==> config.mk <==
export PLATFORM = asap7
export DESIGN_NAME = l2_request_arbiter
export DESIGN_NICKNAME = d
export VERILOG_FILES = /design/src/rtl/l2_request_arbiter.sv
export SDC_FILE = /design/constraint.sdc
export NUM_CORES = 1
export LEC_CHECK = 0
export BUFFER_PORTS_ARGS = -buffer_cell BUFx2_ASAP7_75t_R
export CAP_MARGIN = 30
export CORE_ASPECT_RATIO = 1.5
export CORE_UTILIZATION = 55
export CORNER = BC
export CTS_CLUSTER_DIAMETER = 30
export CTS_CLUSTER_SIZE = 24
export DETAILED_ROUTE_END_ITERATION = 8
export PLACE_DENSITY_LB_ADDON = 0.1
export RECOVER_POWER = 50
export SETUP_SLACK_MARGIN = 50.0
export SLEW_MARGIN = 20
export SYNTH_ARGS = -nofsm -noshare
export SYNTH_HDL_FRONTEND = slang
export SYNTH_SLANG_ARGS = --single-unit
==> constraint.sdc <==
# times in ps, capacitances in fF
create_clock -name clk -period 510 [get_ports clk]
set_clock_uncertainty 5 [all_clocks]
set_input_delay 25.5 -clock clk [delete_from_list [all_inputs] [get_ports clk]]
set_output_delay 25.5 -clock clk [all_outputs]
set_load 10 [all_outputs]
==> src/rtl/l2_request_arbiter.sv <==
// l2_request_arbiter
//   Merges per-core L2 request streams into the single L2 cache request
//   interface. Each core feeds a small FIFO; a round-robin arbiter moves one
//   FIFO head per cycle into a registered output stage that holds under
//   L2 backpressure.
//
// Parameters
//   NUM_PORTS   number of cores, 1..8 (default `NUM_CORES, 4 if not defined)
//   FIFO_DEPTH  entries per port FIFO, power of two, >= 2
//
// Ports
//   clk                    clock, rising edge
//   reset                  asynchronous, active-high reset
//   core_l2req_packet[i]   request from core i (.valid marks presence)
//   core_l2req_ready[i]    FIFO i can accept a push this cycle
//   l2req_packet           registered request to the L2 cache
//   l2req_ready            L2 cache accepts l2req_packet this cycle
//   pc_event_arb_conflict  one-cycle pulse after a grant made while two or
//                          more FIFOs were non-empty; exists only when
//                          L2_ARB_CONFLICT_EVENT_EN is defined

package l2_request_arbiter_pkg;
   typedef struct packed {
      logic        valid;
      logic [1:0]  cmd;
      logic [31:0] addr;
      logic [7:0]  tag;
   } l2req_packet_t;
endpackage

`ifndef NUM_CORES
`define NUM_CORES 4
`endif

module l2_request_arbiter
   import l2_request_arbiter_pkg::*;
#(
   parameter int NUM_PORTS  = `NUM_CORES,
   parameter int FIFO_DEPTH = 4
) (
   input  logic                 clk,
   input  logic                 reset,
   input  l2req_packet_t        core_l2req_packet [NUM_PORTS],
   output logic [NUM_PORTS-1:0] core_l2req_ready,
   output l2req_packet_t        l2req_packet,
   input  logic                 l2req_ready
`ifdef L2_ARB_CONFLICT_EVENT_EN
   ,
   output logic                 pc_event_arb_conflict
`endif
);

   localparam int AW = $clog2(FIFO_DEPTH);
   localparam int CW = AW + 1;
   localparam int PW = (NUM_PORTS > 1) ? $clog2(NUM_PORTS) : 1;
   localparam logic [CW-1:0] FULL = CW'(FIFO_DEPTH);

   l2req_packet_t        mem    [NUM_PORTS][FIFO_DEPTH];
   logic [AW-1:0]        rd_ptr [NUM_PORTS];
   logic [AW-1:0]        wr_ptr [NUM_PORTS];
   logic [CW-1:0]        count  [NUM_PORTS];
   logic [PW-1:0]        rr_ptr;
   l2req_packet_t        out_pkt;

   logic [NUM_PORTS-1:0] nonempty;
   logic [NUM_PORTS-1:0] push;
   logic [NUM_PORTS-1:0] pop;
   logic                 loadable;
   logic                 grant_valid;
   logic [PW-1:0]        grant;
   logic [PW-1:0]        rr_next;
   l2req_packet_t        head;
   int                   idx;

   assign l2req_packet = out_pkt;
   assign loadable     = !out_pkt.valid || l2req_ready;

   // Ready depends only on the registered count, so a full FIFO refuses a
   // push even in the cycle it is being popped.
   always_comb begin
      for (int i = 0; i < NUM_PORTS; i++) begin
         nonempty[i]         = (count[i] != '0);
         core_l2req_ready[i] = !reset && (count[i] != FULL);
         push[i]             = core_l2req_packet[i].valid && core_l2req_ready[i];
      end
   end

   // Scan from the highest offset down so the final assignment is the
   // first non-empty FIFO at or after rr_ptr.
   always_comb begin
      grant_valid = 1'b0;
      grant       = '0;
      idx         = 0;
      for (int off = NUM_PORTS - 1; off >= 0; off--) begin
         idx = int'(rr_ptr) + off;
         if (idx >= NUM_PORTS) idx = idx - NUM_PORTS;
         if (nonempty[idx]) begin
            grant_valid = 1'b1;
            grant       = PW'(idx);
         end
      end
      rr_next = (int'(grant) == NUM_PORTS - 1) ? '0 : grant + 1'b1;
      head    = '0;
      pop     = '0;
      for (int i = 0; i < NUM_PORTS; i++) begin
         if (int'(grant) == i) begin
            head   = mem[i][rd_ptr[i]];
            pop[i] = loadable && grant_valid;
         end
      end
      head.valid = 1'b1;
   end

   // Storage is not reset: out_pkt only ever loads entries that were written.
   always_ff @(posedge clk) begin
      for (int i = 0; i < NUM_PORTS; i++)
         if (push[i]) mem[i][wr_ptr[i]] <= core_l2req_packet[i];
   end

   always_ff @(posedge clk or posedge reset) begin
      if (reset) begin
         for (int i = 0; i < NUM_PORTS; i++) begin
            count[i]  <= '0;
            rd_ptr[i] <= '0;
            wr_ptr[i] <= '0;
         end
         rr_ptr  <= '0;
         out_pkt <= '0;
      end else begin
         for (int i = 0; i < NUM_PORTS; i++) begin
            if (push[i]) wr_ptr[i] <= wr_ptr[i] + 1'b1;
            if (pop[i])  rd_ptr[i] <= rd_ptr[i] + 1'b1;
            case ({push[i], pop[i]})
               2'b10:   count[i] <= count[i] + 1'b1;
               2'b01:   count[i] <= count[i] - 1'b1;
               default: count[i] <= count[i];
            endcase
         end
         if (loadable) begin
            if (grant_valid) begin
               out_pkt <= head;
               rr_ptr  <= rr_next;
            end else begin
               out_pkt.valid <= 1'b0;
            end
         end
      end
   end

`ifdef L2_ARB_CONFLICT_EVENT_EN
   logic multi;
   // More than one bit set in nonempty.
   assign multi = ((nonempty & (nonempty - 1'b1)) != '0);

   always_ff @(posedge clk or posedge reset) begin
      if (reset) pc_event_arb_conflict <= 1'b0;
      else       pc_event_arb_conflict <= loadable && grant_valid && multi;
   end
`endif

endmodule

==> reports/metrics.csv, run 1 <==
metric;value;unit
status;finished with violations;
ys_types;34;
synth_ff_type;DFFHQNx1;
initial_core_util;55.6;%
cts_setup_buffers;0;
dp_hpwl;8410;um
p_per_area;23500;mW/mm^2
hold_viol_final;0;
p_total;0.0137;W
clock_latency;77;ps
overflow;0;
cts_tree;done;
wire_per_inst;2.47;um
syn_area;496;um^2
peakVddDrop;7450;uV
place_area;506;um^2
startpoint_type;primary input;
finalMaxSlewViolations;54;
pwr-share-clk;10.6;%
cts_sinks;745;
leakage;335;nW
setup_tns;0;ps
seqCellArea;224;um^2
worstPathRequired;572;ps
design.core.area;892;um^2
yosys.area_share.simple;21.5;%
tightest_slew;339;ps
seqPwrFrac;38.3;%
wirelength_m2;4250;um
diodes;0;
fillers;4850;
ant_nets;0;
synth-compound-area-share;24.3;%
path_clk_slew;15;ps
ys_ff_latch;745;
grt_setup_unrepaired;false;
drive_gt1_share;34.0;%
synth_comb_area_leader;compound AO/OA/AOI/OAI gates;
postCtsHoldBufs;856;
swShare;36.8;%
comb_power_share;51.1;%
area_growth;17.5;%
row_count;135;
grt_pass1_wl;18800;um
dr_wl_m4;1210;um
die_area;0.00103;mm^2
grt_pass1_vias;33700;
async_reset_ff_share;9.80;%
yosysWarnings;1;
vias_per_cell;7.24;
syn_area_per_cell;0.127;um^2
crit_fanout;62;
synth-xor-area-share;1.01;%
num_vias;37200;
finalCriticalPeriod;417;ps
synthAdderAreaFrac;0;%
clock_path_buffers;3;
grt.total_usage;14.5;%
violations;max-capacitance violations, max-slew violations;
m3WireLength;6810;um
crit_path_end_kind;register;
multiInputGateArea;232;um^2
path_class;in2reg;
final_nets;5027;
drtPass1Iterations;4;
intPower;0.00867;W
clockRootBuffer;BUFx8;
maxCapViolCount;2;
cts_made_buffers;37;
port_buffers;221;
grt_max_degree;107;
routed_wl;12700;um
hold_class;in2reg;
gp_congestion;0.604;
route.detailed.drc;0;
slew_headroom;-5.94;%
fmax;2400;MHz
final-setup-viol-count;0;
cts-htree-levels;2;
ios;222;
fp.dieH;38.8;um
critPathArrivalTime;478;ps
die_w;26.5;um
ys_seq_area_share;45.1;%
first_iter_violations;994;
synthCells;3910;
post_cts_resized;0;
p_sw;0.00504;W
fin_crit_sh;81.7;%
final_area;582;um^2
per-layer routing:
layer	GRT usage, %	vias to the layer above	part of all wire [%]
M1	-	14700	-
M2	30.6	20100	33
M3	33.2	2121	54
M4	2.94	231	9.5
M5	3.19	8	3.3
M6	0	0	0.12
M7	0	-	0
worst max-delay path: stages:
cell and delay, ps:
BUFx2 11, BUFx2 14, BUFx2 15, BUFx2 17
INVx1 67, OA21x2 33, AND2x2 26, AND3x1 80
BUFx2 105, NOR2x1 22, AO21x1 20, BUFx2 14
cell families (layout without fill, tap and decap cells):
kind of cell	count (synthesis)	after routing
AO/OA/AOI/OAI	1221	1221
XOR/XNOR	31	31
buffers and inverters	703	1587
flip-flops	745	745
other	1	73
AND/OR/NAND/NOR	1209	1209
path summary, 6_finish.rpt:
check	from	endpoint	slack, ps	depth (start not counted)
worst min-delay path	core_l2req_packet[128]	wr_ptr[4]	7	4
worst min register to register	count[5]	count[5]	38	1
max in group asynchronous	reset	l2req_packet[15]	360	6
worst max-delay path	reset	mem[3][53]	93	12
min in group asynchronous	reset	l2req_packet[28]	32	5
worst max register to register	count[9]	mem[0][168]	101	8
power groups by stage:
| stage | clock (W) | sequential [W] | combinational (W) |
|---|---|---|---|
| 6_report | 0.00145 | 0.00525 | 0.00700 |
| 5_1_grt | 0.00151 | 0.00531 | 0.00724 |
| 4_1_cts | 0.00146 | 0.00525 | 0.00687 |
| 3_5_place_dp | 0 | 0.00532 | 0.00643 |
| 3_3_place_gp | 0 | 0.00532 | 0.00641 |
| 2_1_floorplan | 0 | 0.00521 | 0.00558 |
cell usage after synthesis, drive strengths merged (3+ instances only):
library cell | number | area (um^2)
AO21 | 743 | 65.0
DFFHQN | 672 | 196
NOR2 | 666 | 58.3
INV | 401 | 17.5
NAND2 | 343 | 30.0
OA211 | 324 | 37.8
BUF | 302 | 22.3
OR3 | 121 | 10.6
OA21 | 91 | 9.29
DFFASRHQN | 73 | 27.7
AND3 | 27 | 2.36
XNOR2 | 27 | 4.36
OR4 | 22 | 2.25
AO22 | 20 | 2.62
AO32 | 18 | 2.10
AO221 | 12 | 1.75
AND2 | 11 | 0.962
AND4 | 8 | 0.816
OA22 | 6 | 0.875
OR2 | 5 | 0.437
NAND3 | 4 | 0.642
XOR2 | 4 | 0.642
OAI21 | 3 | 0.350
placed cells by master, fill, tap and decap left out:
| cell type | count |
|---|---|
| AND5x1 | 1 |
| OR3x1 | 121 |
| BUFx16f | 37 |
| BUFx2 | 1103 |
| OAI21x1 | 3 |
| AOI211x1 | 1 |
| AO221x1 | 11 |
| AND3x1 | 27 |
| AOI21x1 | 1 |
| AO22x1 | 20 |
| AND2x2 | 11 |
| OA31x2 | 1 |
| OR4x1 | 22 |
| NAND2x1 | 343 |
| AO21x1 | 743 |
| OA21x2 | 91 |
| CKINVDCx16 | 1 |
| TIEHIx1 | 73 |
| XNOR2x1 | 2 |
| OA22x2 | 6 |
| DFFHQNx1 | 672 |
| BUFx3 | 25 |
| AOI22x1 | 1 |
| XNOR2x2 | 25 |
| AND4x1 | 8 |
| AO32x1 | 18 |
| BUFx8 | 5 |
| OR5x1 | 1 |
| DFFASRHQNx1 | 73 |
| BUFx12 | 1 |
| OR2x2 | 5 |
| NAND3x1 | 4 |
| INVx8 | 1 |
| XOR2x2 | 4 |
| BUFx6f | 13 |
| NOR2x1 | 666 |
| OA211x2 | 324 |
| AO221x2 | 1 |
| INVx1 | 401 |
stage by stage:
step                      setup WS [ps]  cells  hold WS, ps  util [%]
final                              93.4   5136         6.63      65.3
after global routing               88.9   5136         1.43      65.3
after CTS                           157   5132        -11.8      65.3
after detailed placement            162   4223         38.2      56.8
after global placement              164   4221         37.7      56.7
after floorplan                     109   3982         24.1         -
state kept, by name (all words and copies together), names as in the netlist:
signal,cells
mem,672
l2req_packet,43
wr_ptr,8
rr_ptr,2
count,12
rd_ptr,8
cell type report:
class                           instances  area share [%]
Clock buffer                           51            2.17
Clock inverter                          2           0.100
Inverter                              401            3.01
Multi-Input combinational cell       2461            39.8
Sequential cell                       745            38.4
Tap cell                              270            1.35
Tie cell                               73           0.548
Timing Repair Buffer                 1133            14.6
(Power assumes the default switching activity.)
==> run 2, diff against run 1 <==
Settings changed: ABC_AREA from default to 1.
Clock period 510 ps to 345 ps, I/O delays scaled along.
==> run 2 against run 1 <==
The flow now finishes without violations. Sequential cell count did not move. Power rose by 57%. Utilization rose by 2.2 points. Sequential power rose by 45%. Register-to-register slack got worse by 69 ps. Via count rose by 4.2%. Setup slack got worse by 62 ps. Die area barely moved. Worst hold slack got worse by 4.6 ps. Critical path type is now reg2reg. Critical endpoint is now mem[0][35]. Highest routed layer is now M7.
==> reports/metrics.csv, run 2 <==
metric;value;unit
status;finished, final reports clean;
slew_headroom;21.5;%
finalCriticalPeriod;313;ps
path_clk_slew;22;ps
p_sw;0.00870;W
intPower;0.0129;W
critPathArrivalTime;374;ps
initial_core_util;55.6;%
r2r_cells;9;
place_area;514;um^2
seqPwrFrac;35.2;%
ff2ff_setup_slack;32;ps
fillers;4445;
fmax;3190;MHz
wire_per_inst;2.58;um
port_buffers;221;
grt.total_usage;15.0;%
p_per_area;35900;mW/mm^2
ys_seq_area_share;45.1;%
yosys-top-cells-area;DFFHQNx1, AO21x1, NAND2x1;
dp_cells;4111;
dp_hpwl;9060;um
maxCapViolCount;0;
cts_tree;done;
peakVddDrop;15000;uV
synth_ff_type;DFFHQNx1;
synth_most_common_cell;AO21x1;
cp_slowest_cell;OR3x1;
clock_path_buffers;3;
worstPathRequired;406;ps
gp_congestion;0.655;
startpoint_type;register;
stdcell_count;5181;
pwr-share-clk;9.9;%
yosysWarnings;1;
crit_fanout;20;
final_cell_mix;BUFx2, AO21x1, DFFHQNx1, NAND2x1, NOR2x1;
num_vias;38700;
ys_types;33;
swShare;40.3;%
route.detailed.drc;0;
clock_latency;77;ps
fp.dieH;38.8;um
syn_area_per_cell;0.133;um^2
tightest_slew;251;ps
area_growth;21.3;%
design.core.area;892;um^2
hold_viol_final;0;
cts_sinks;745;
cts-htree-levels;2;
final_area;602;um^2
drive_gt1_share;38.1;%
cts_made_buffers;37;
r2r_start;count[10];
synthCells;3732;
first_iter_violations;732;
final_nets;5074;
critPathCapture;mem[0][35];
syn_area;496;um^2
overflow;0;
crit_path_start;count[10];
path_cells;NAND2x1 -> OA21x2 -> AND2x2 -> INVx1 -> OR3x1 -> BUFx4f -> NAND2x1 -> OA21x2 -> BUFx2;
clockRootBuffer;BUFx8;
grt_max_degree;87;
leakage;349;nW
ios;222;
ant_nets;0;
hold_class;in2reg;
row_count;135;
drtPass1Iterations;5;
synth_top_cells_by_count;AO21x1, DFFHQNx1, NAND2x1, NOR2x1, OA21x2;
setup_tns;0;ps
ys_ff_latch;745;
r2r_end;mem[0][35];
die_w;26.5;um
diodes;0;
netlist.top_cell.by_area;DFFHQNx1;
crit_path_end_kind;register;
grt_pass1_wl;19500;um
async_reset_ff_share;9.80;%
largest_register_ffs;672;
routed_wl;13400;um
grt_setup_unrepaired;false;
final_common_cell;BUFx2;
die_area;0.00103;mm^2
vias_per_cell;7.48;
fin_crit_sh;90.8;%
comb_power_share;54.9;%
final-setup-viol-count;0;
finalMaxSlewViolations;0;
synth_top_cell_area_share;39.5;%
critPathMaxStageDelay;54;ps
grt_pass1_vias;34600;
path_class;reg2reg;
-- run 2: changes by cell type after synthesis, sizes merged, moves of 21 or more --
cell   change
AND2      +50
AO32      +35
OR3      -113
AOI21    +183
INV      -299
NAND2    +249
BUF       -21
NOR2     -258
XNOR2     -26
OA211    -323
OR4       -22
OA21     +279
OAI21     +86
-- run 2: how the worst min path moves through the flow --
stage          slack (ps)  depth (start not counted)                    from                to
2_1_floorplan          16                          1  core_l2req_packet[156]        mem[0][70]
3_3_place_gp           28                          2                   reset  l2req_packet[42]
3_5_place_dp           27                          2                   reset  l2req_packet[42]
4_1_cts               -49                          2   core_l2req_packet[45]        mem[2][88]
5_1_grt               0.1                          6  core_l2req_packet[157]       mem[0][157]
6_report                2                          6  core_l2req_packet[127]       mem[1][127]
-- run 2: layout make-up --
cell class                      instances  area [um^2]  share of cell area (%)
Tap cell                              270         7.87                    1.31
Clock buffer                           49         12.5                    2.08
Timing Repair Buffer                 1337          102                    17.0
Tie cell                               73         3.19                   0.531
Inverter                              102         4.80                   0.797
Multi-Input combinational cell       2603          247                    41.1
Clock inverter                          2        0.583                  0.0969
Sequential cell                       745          224                    37.2
-- run 2: logic make-up after synthesis --
| kind of cell | after synthesis | synth area share (%) |
|---|---|---|
| AO/OA/AOI/OAI | 1459 | 29.0 |
| XOR/XNOR | 19 | 0.623 |
| buffers and inverters | 383 | 5.16 |
| flip-flops | 745 | 45.1 |
| other | 1 | 0.00882 |
| AND/OR/NAND/NOR | 1125 | 20.1 |
-- run 2: what timing repair did --
action,in CTS,in global routing
setup endpoints to repair,115,173
cloned,0,2
pin swaps,2,12
setup buffers,16,20
hold endpoints to repair,771,147
hold buffers,837,144
resized for setup,6,20
-- run 2: per-layer routing --
layer | up-vias | GRT usage [%] | wire length, um
M5 | 6 | 4.06 | 489
M6 | 6 | 0.0362 | 3
M1 | 14700 | - | -
M2 | 21300 | 32.5 | 4520
M7 | - | 0.139 | 21
M4 | 243 | 3.44 | 1340
M3 | 2412 | 32.7 | 7010
-- run 2: worst max-delay path, delay by kind of cell (launching register included) --
family	cells	cell delay (ps)
buffers and inverters	3	78
AO/OA/AOI/OAI	2	42
AND/OR/NAND/NOR	4	115
flip-flops	1	47
-- run 2: stage by stage --
step / hold slack, ps / power (W) / setup WS [ps] / util [%]
4_1_cts: -48.6 / 0.0212 / 50.1 / 66.1
5_1_grt: 0.104 / 0.0221 / 26.6 / 67.5
3_5_place_dp: 26.6 / 0.0185 / 17.3 / 57.6
2_1_floorplan: 15.8 / 0.0167 / 52.2 / -
3_3_place_gp: 27.9 / 0.0184 / 20.3 / 57.6
6_report: 2.08 / 0.0216 / 31.7 / 67.5
-- run 2: power groups by stage --
| stage | sequential (W) | combinational [W] | clock [W] |
|---|---|---|---|
| 2_1_floorplan | 0.00758 | 0.00916 | 0 |
| 3_3_place_gp | 0.00768 | 0.0107 | 0 |
| 3_5_place_dp | 0.00772 | 0.0108 | 0 |
| 4_1_cts | 0.00760 | 0.0115 | 0.00214 |
| 5_1_grt | 0.00768 | 0.0122 | 0.00222 |
| 6_report | 0.00760 | 0.0118 | 0.00213 |
==> run 3, diff against run 2 <==
Settings changed: ABC_AREA 1 to default, REMOVE_ABC_BUFFERS from default to 1, SETUP_SLACK_MARGIN 50.0 to default.
==> run 3 against run 2 <==
Clock-buffer cell count increased by 2. Utilization decreased by 0.39 points. Die area about the same. Global-route usage decreased by 1.0 points. Sequential cell count unchanged. Sequential share of layout area increased by 0.21 points. Critical path depth decreased by 2. Via count decreased by 0.95%. Clock power about the same. Worst hold slack about the same.
==> reports/metrics.csv, run 3 (same netlist as run 1, synthesis figures left out) <==
metric;value;unit
status;finished, final reports clean;
clock_path_buffers;3;
cts-htree-levels;2;
grtUsagem3;29.6;%
dp_hpwl;8360;um
path_class;reg2reg;
route.detailed.drc;0;
final-setup-viol-count;0;
ff2ff_setup_slack;22;ps
seqPwrFrac;38.6;%
die_w;26.5;um
slew_headroom;38.4;%
clockRootBuffer;BUFx8;
finalCriticalPeriod;323;ps
busiest_layer;M2;
critPathArrivalTime;387;ps
final_common_cell;BUFx2;
gp_congestion;0.594;
area_growth;20.7;%
cts_sinks;745;
p_per_area;33600;mW/mm^2
largest_register_ffs;672;
cts_made_buffers;37;
clock_latency;78;ps
grt_setup_unrepaired;false;
tightest_slew;197;ps
fp.dieH;38.8;um
overflow;0;
design.core.area;892;um^2
drtPass1Iterations;4;
grt_pass1_wl;18400;um
finalMaxSlewViolations;0;
final_nets;5227;
grtUsagem2;33.2;%
initial_core_util;55.6;%
pwr-share-clk;10.6;%
gr-usage-m4;2.95;%
r2r_cells;7;
crit_fanout;67;
grt.total_usage;14.0;%
setup_tns;0;ps
maxCapViolCount;0;
drive_gt1_share;36.6;%
num_vias;38400;
diodes;0;
p_sw;0.00732;W
die_area;0.00103;mm^2
fmax;3100;MHz
grt_pass1_vias;33200;
peakVddDrop;12200;uV
row_count;135;
ant_nets;0;
r2r_start;count[3];
hold_class;in2reg;
comb_power_share;50.8;%
first_iter_violations;908;
grt_max_degree;71;
worstPathRequired;409;ps
wire_per_inst;2.34;um
leakage;346;nW
path_clk_slew;18;ps
routed_wl;12500;um
cts_tree;done;
hold_viol_final;0;
crit_path_end_kind;register;
intPower;0.0128;W
vias_per_cell;7.19;
port_buffers;221;
critPathCapture;l2req_packet[24];
ios;222;
final_cell_mix;BUFx2, AO21x1, DFFHQNx1, NOR2x1, INVx1;
fin_crit_sh;93.6;%
r2r_end;l2req_packet[24];
startpoint_type;register;
swShare;36.4;%
crit_path_start;count[3];
p_total;0.0201;W
## run 3: cell count changes in the layout (fill, tap and decap cells not counted), sizes merged, moves of 183 or more
cell	delta
INV	+299
AOI21	-183
OA211	+323
NOR2	+258
OA21	-279
NAND2	-249
## run 3: worst min-delay path by stage
stage                           start          end  slack [ps]  cells past startpoint
2_1_floorplan  core_l2req_packet[129]    mem[0][0]          16                      1
3_3_place_gp    core_l2req_packet[80]   mem[2][80]          32                      2
3_5_place_dp    core_l2req_packet[43]    mem[2][0]          32                      2
4_1_cts        core_l2req_packet[143]  mem[0][100]         -49                      2
5_1_grt        core_l2req_packet[115]  mem[1][115]        -0.1                      6
6_report       core_l2req_packet[108]   mem[1][65]           2                      6
## run 3: critical path: stages, from the launching register on
cell	delay [ps]
DFFASRHQNx1	62
NAND3x1	30
AO32x1	42
AOI211x1	25
BUFx24	33
OR3x1	41
OA211x2	25
AO22x1	19
## run 3: timing repair
item                                   in CTS  in global routing
hold buffers                              869                134
endpoints found under the hold margin     733                167
setup buffers                               0                  0
resized for setup                           0                  0
## run 3: layer usage
layer	wire (um)	share of wire [%]
M7	0	0
M6	0	0
M5	268	2.1
M4	1220	9.7
M3	6310	51
M2	4670	37
## run 3: area by class of cell
cell class | instances | area [um^2]
clock buffer | 51 | 12.2
clock inverter | 4 | 1.34
fill | 4781 | 293
inverter | 401 | 17.5
multi-input combinational | 2461 | 232
sequential | 745 | 224
tap | 270 | 7.87
tie | 73 | 3.19
timing repair buffer | 1333 | 101
## run 3: stage by stage
stage               hold slack (ps)  util, %  area, um^2  worst slack, ps  instances
floorplan                      15.8        -         476             -223       3680
global placement               31.6     57.5         513             52.6       4280
detailed placement             31.7     57.5         513             45.7       4280
CTS                           -48.8     66.2         590             41.1       5204
global route                 -0.119     67.1         598             16.5       5338
finish                         2.12     67.1         598             22.1       5338
## run 3: power by group through the flow
stage / Clock, W / Sequential, W / Combinational, W
finish: 0.00213 / 0.00777 / 0.0102
global route: 0.00222 / 0.00786 / 0.0106
CTS: 0.00214 / 0.00777 / 0.0100
detailed placement: 0 / 0.00787 / 0.00943
global placement: 0 / 0.00787 / 0.00939
floorplan: 0 / 0.00809 / 0.00785
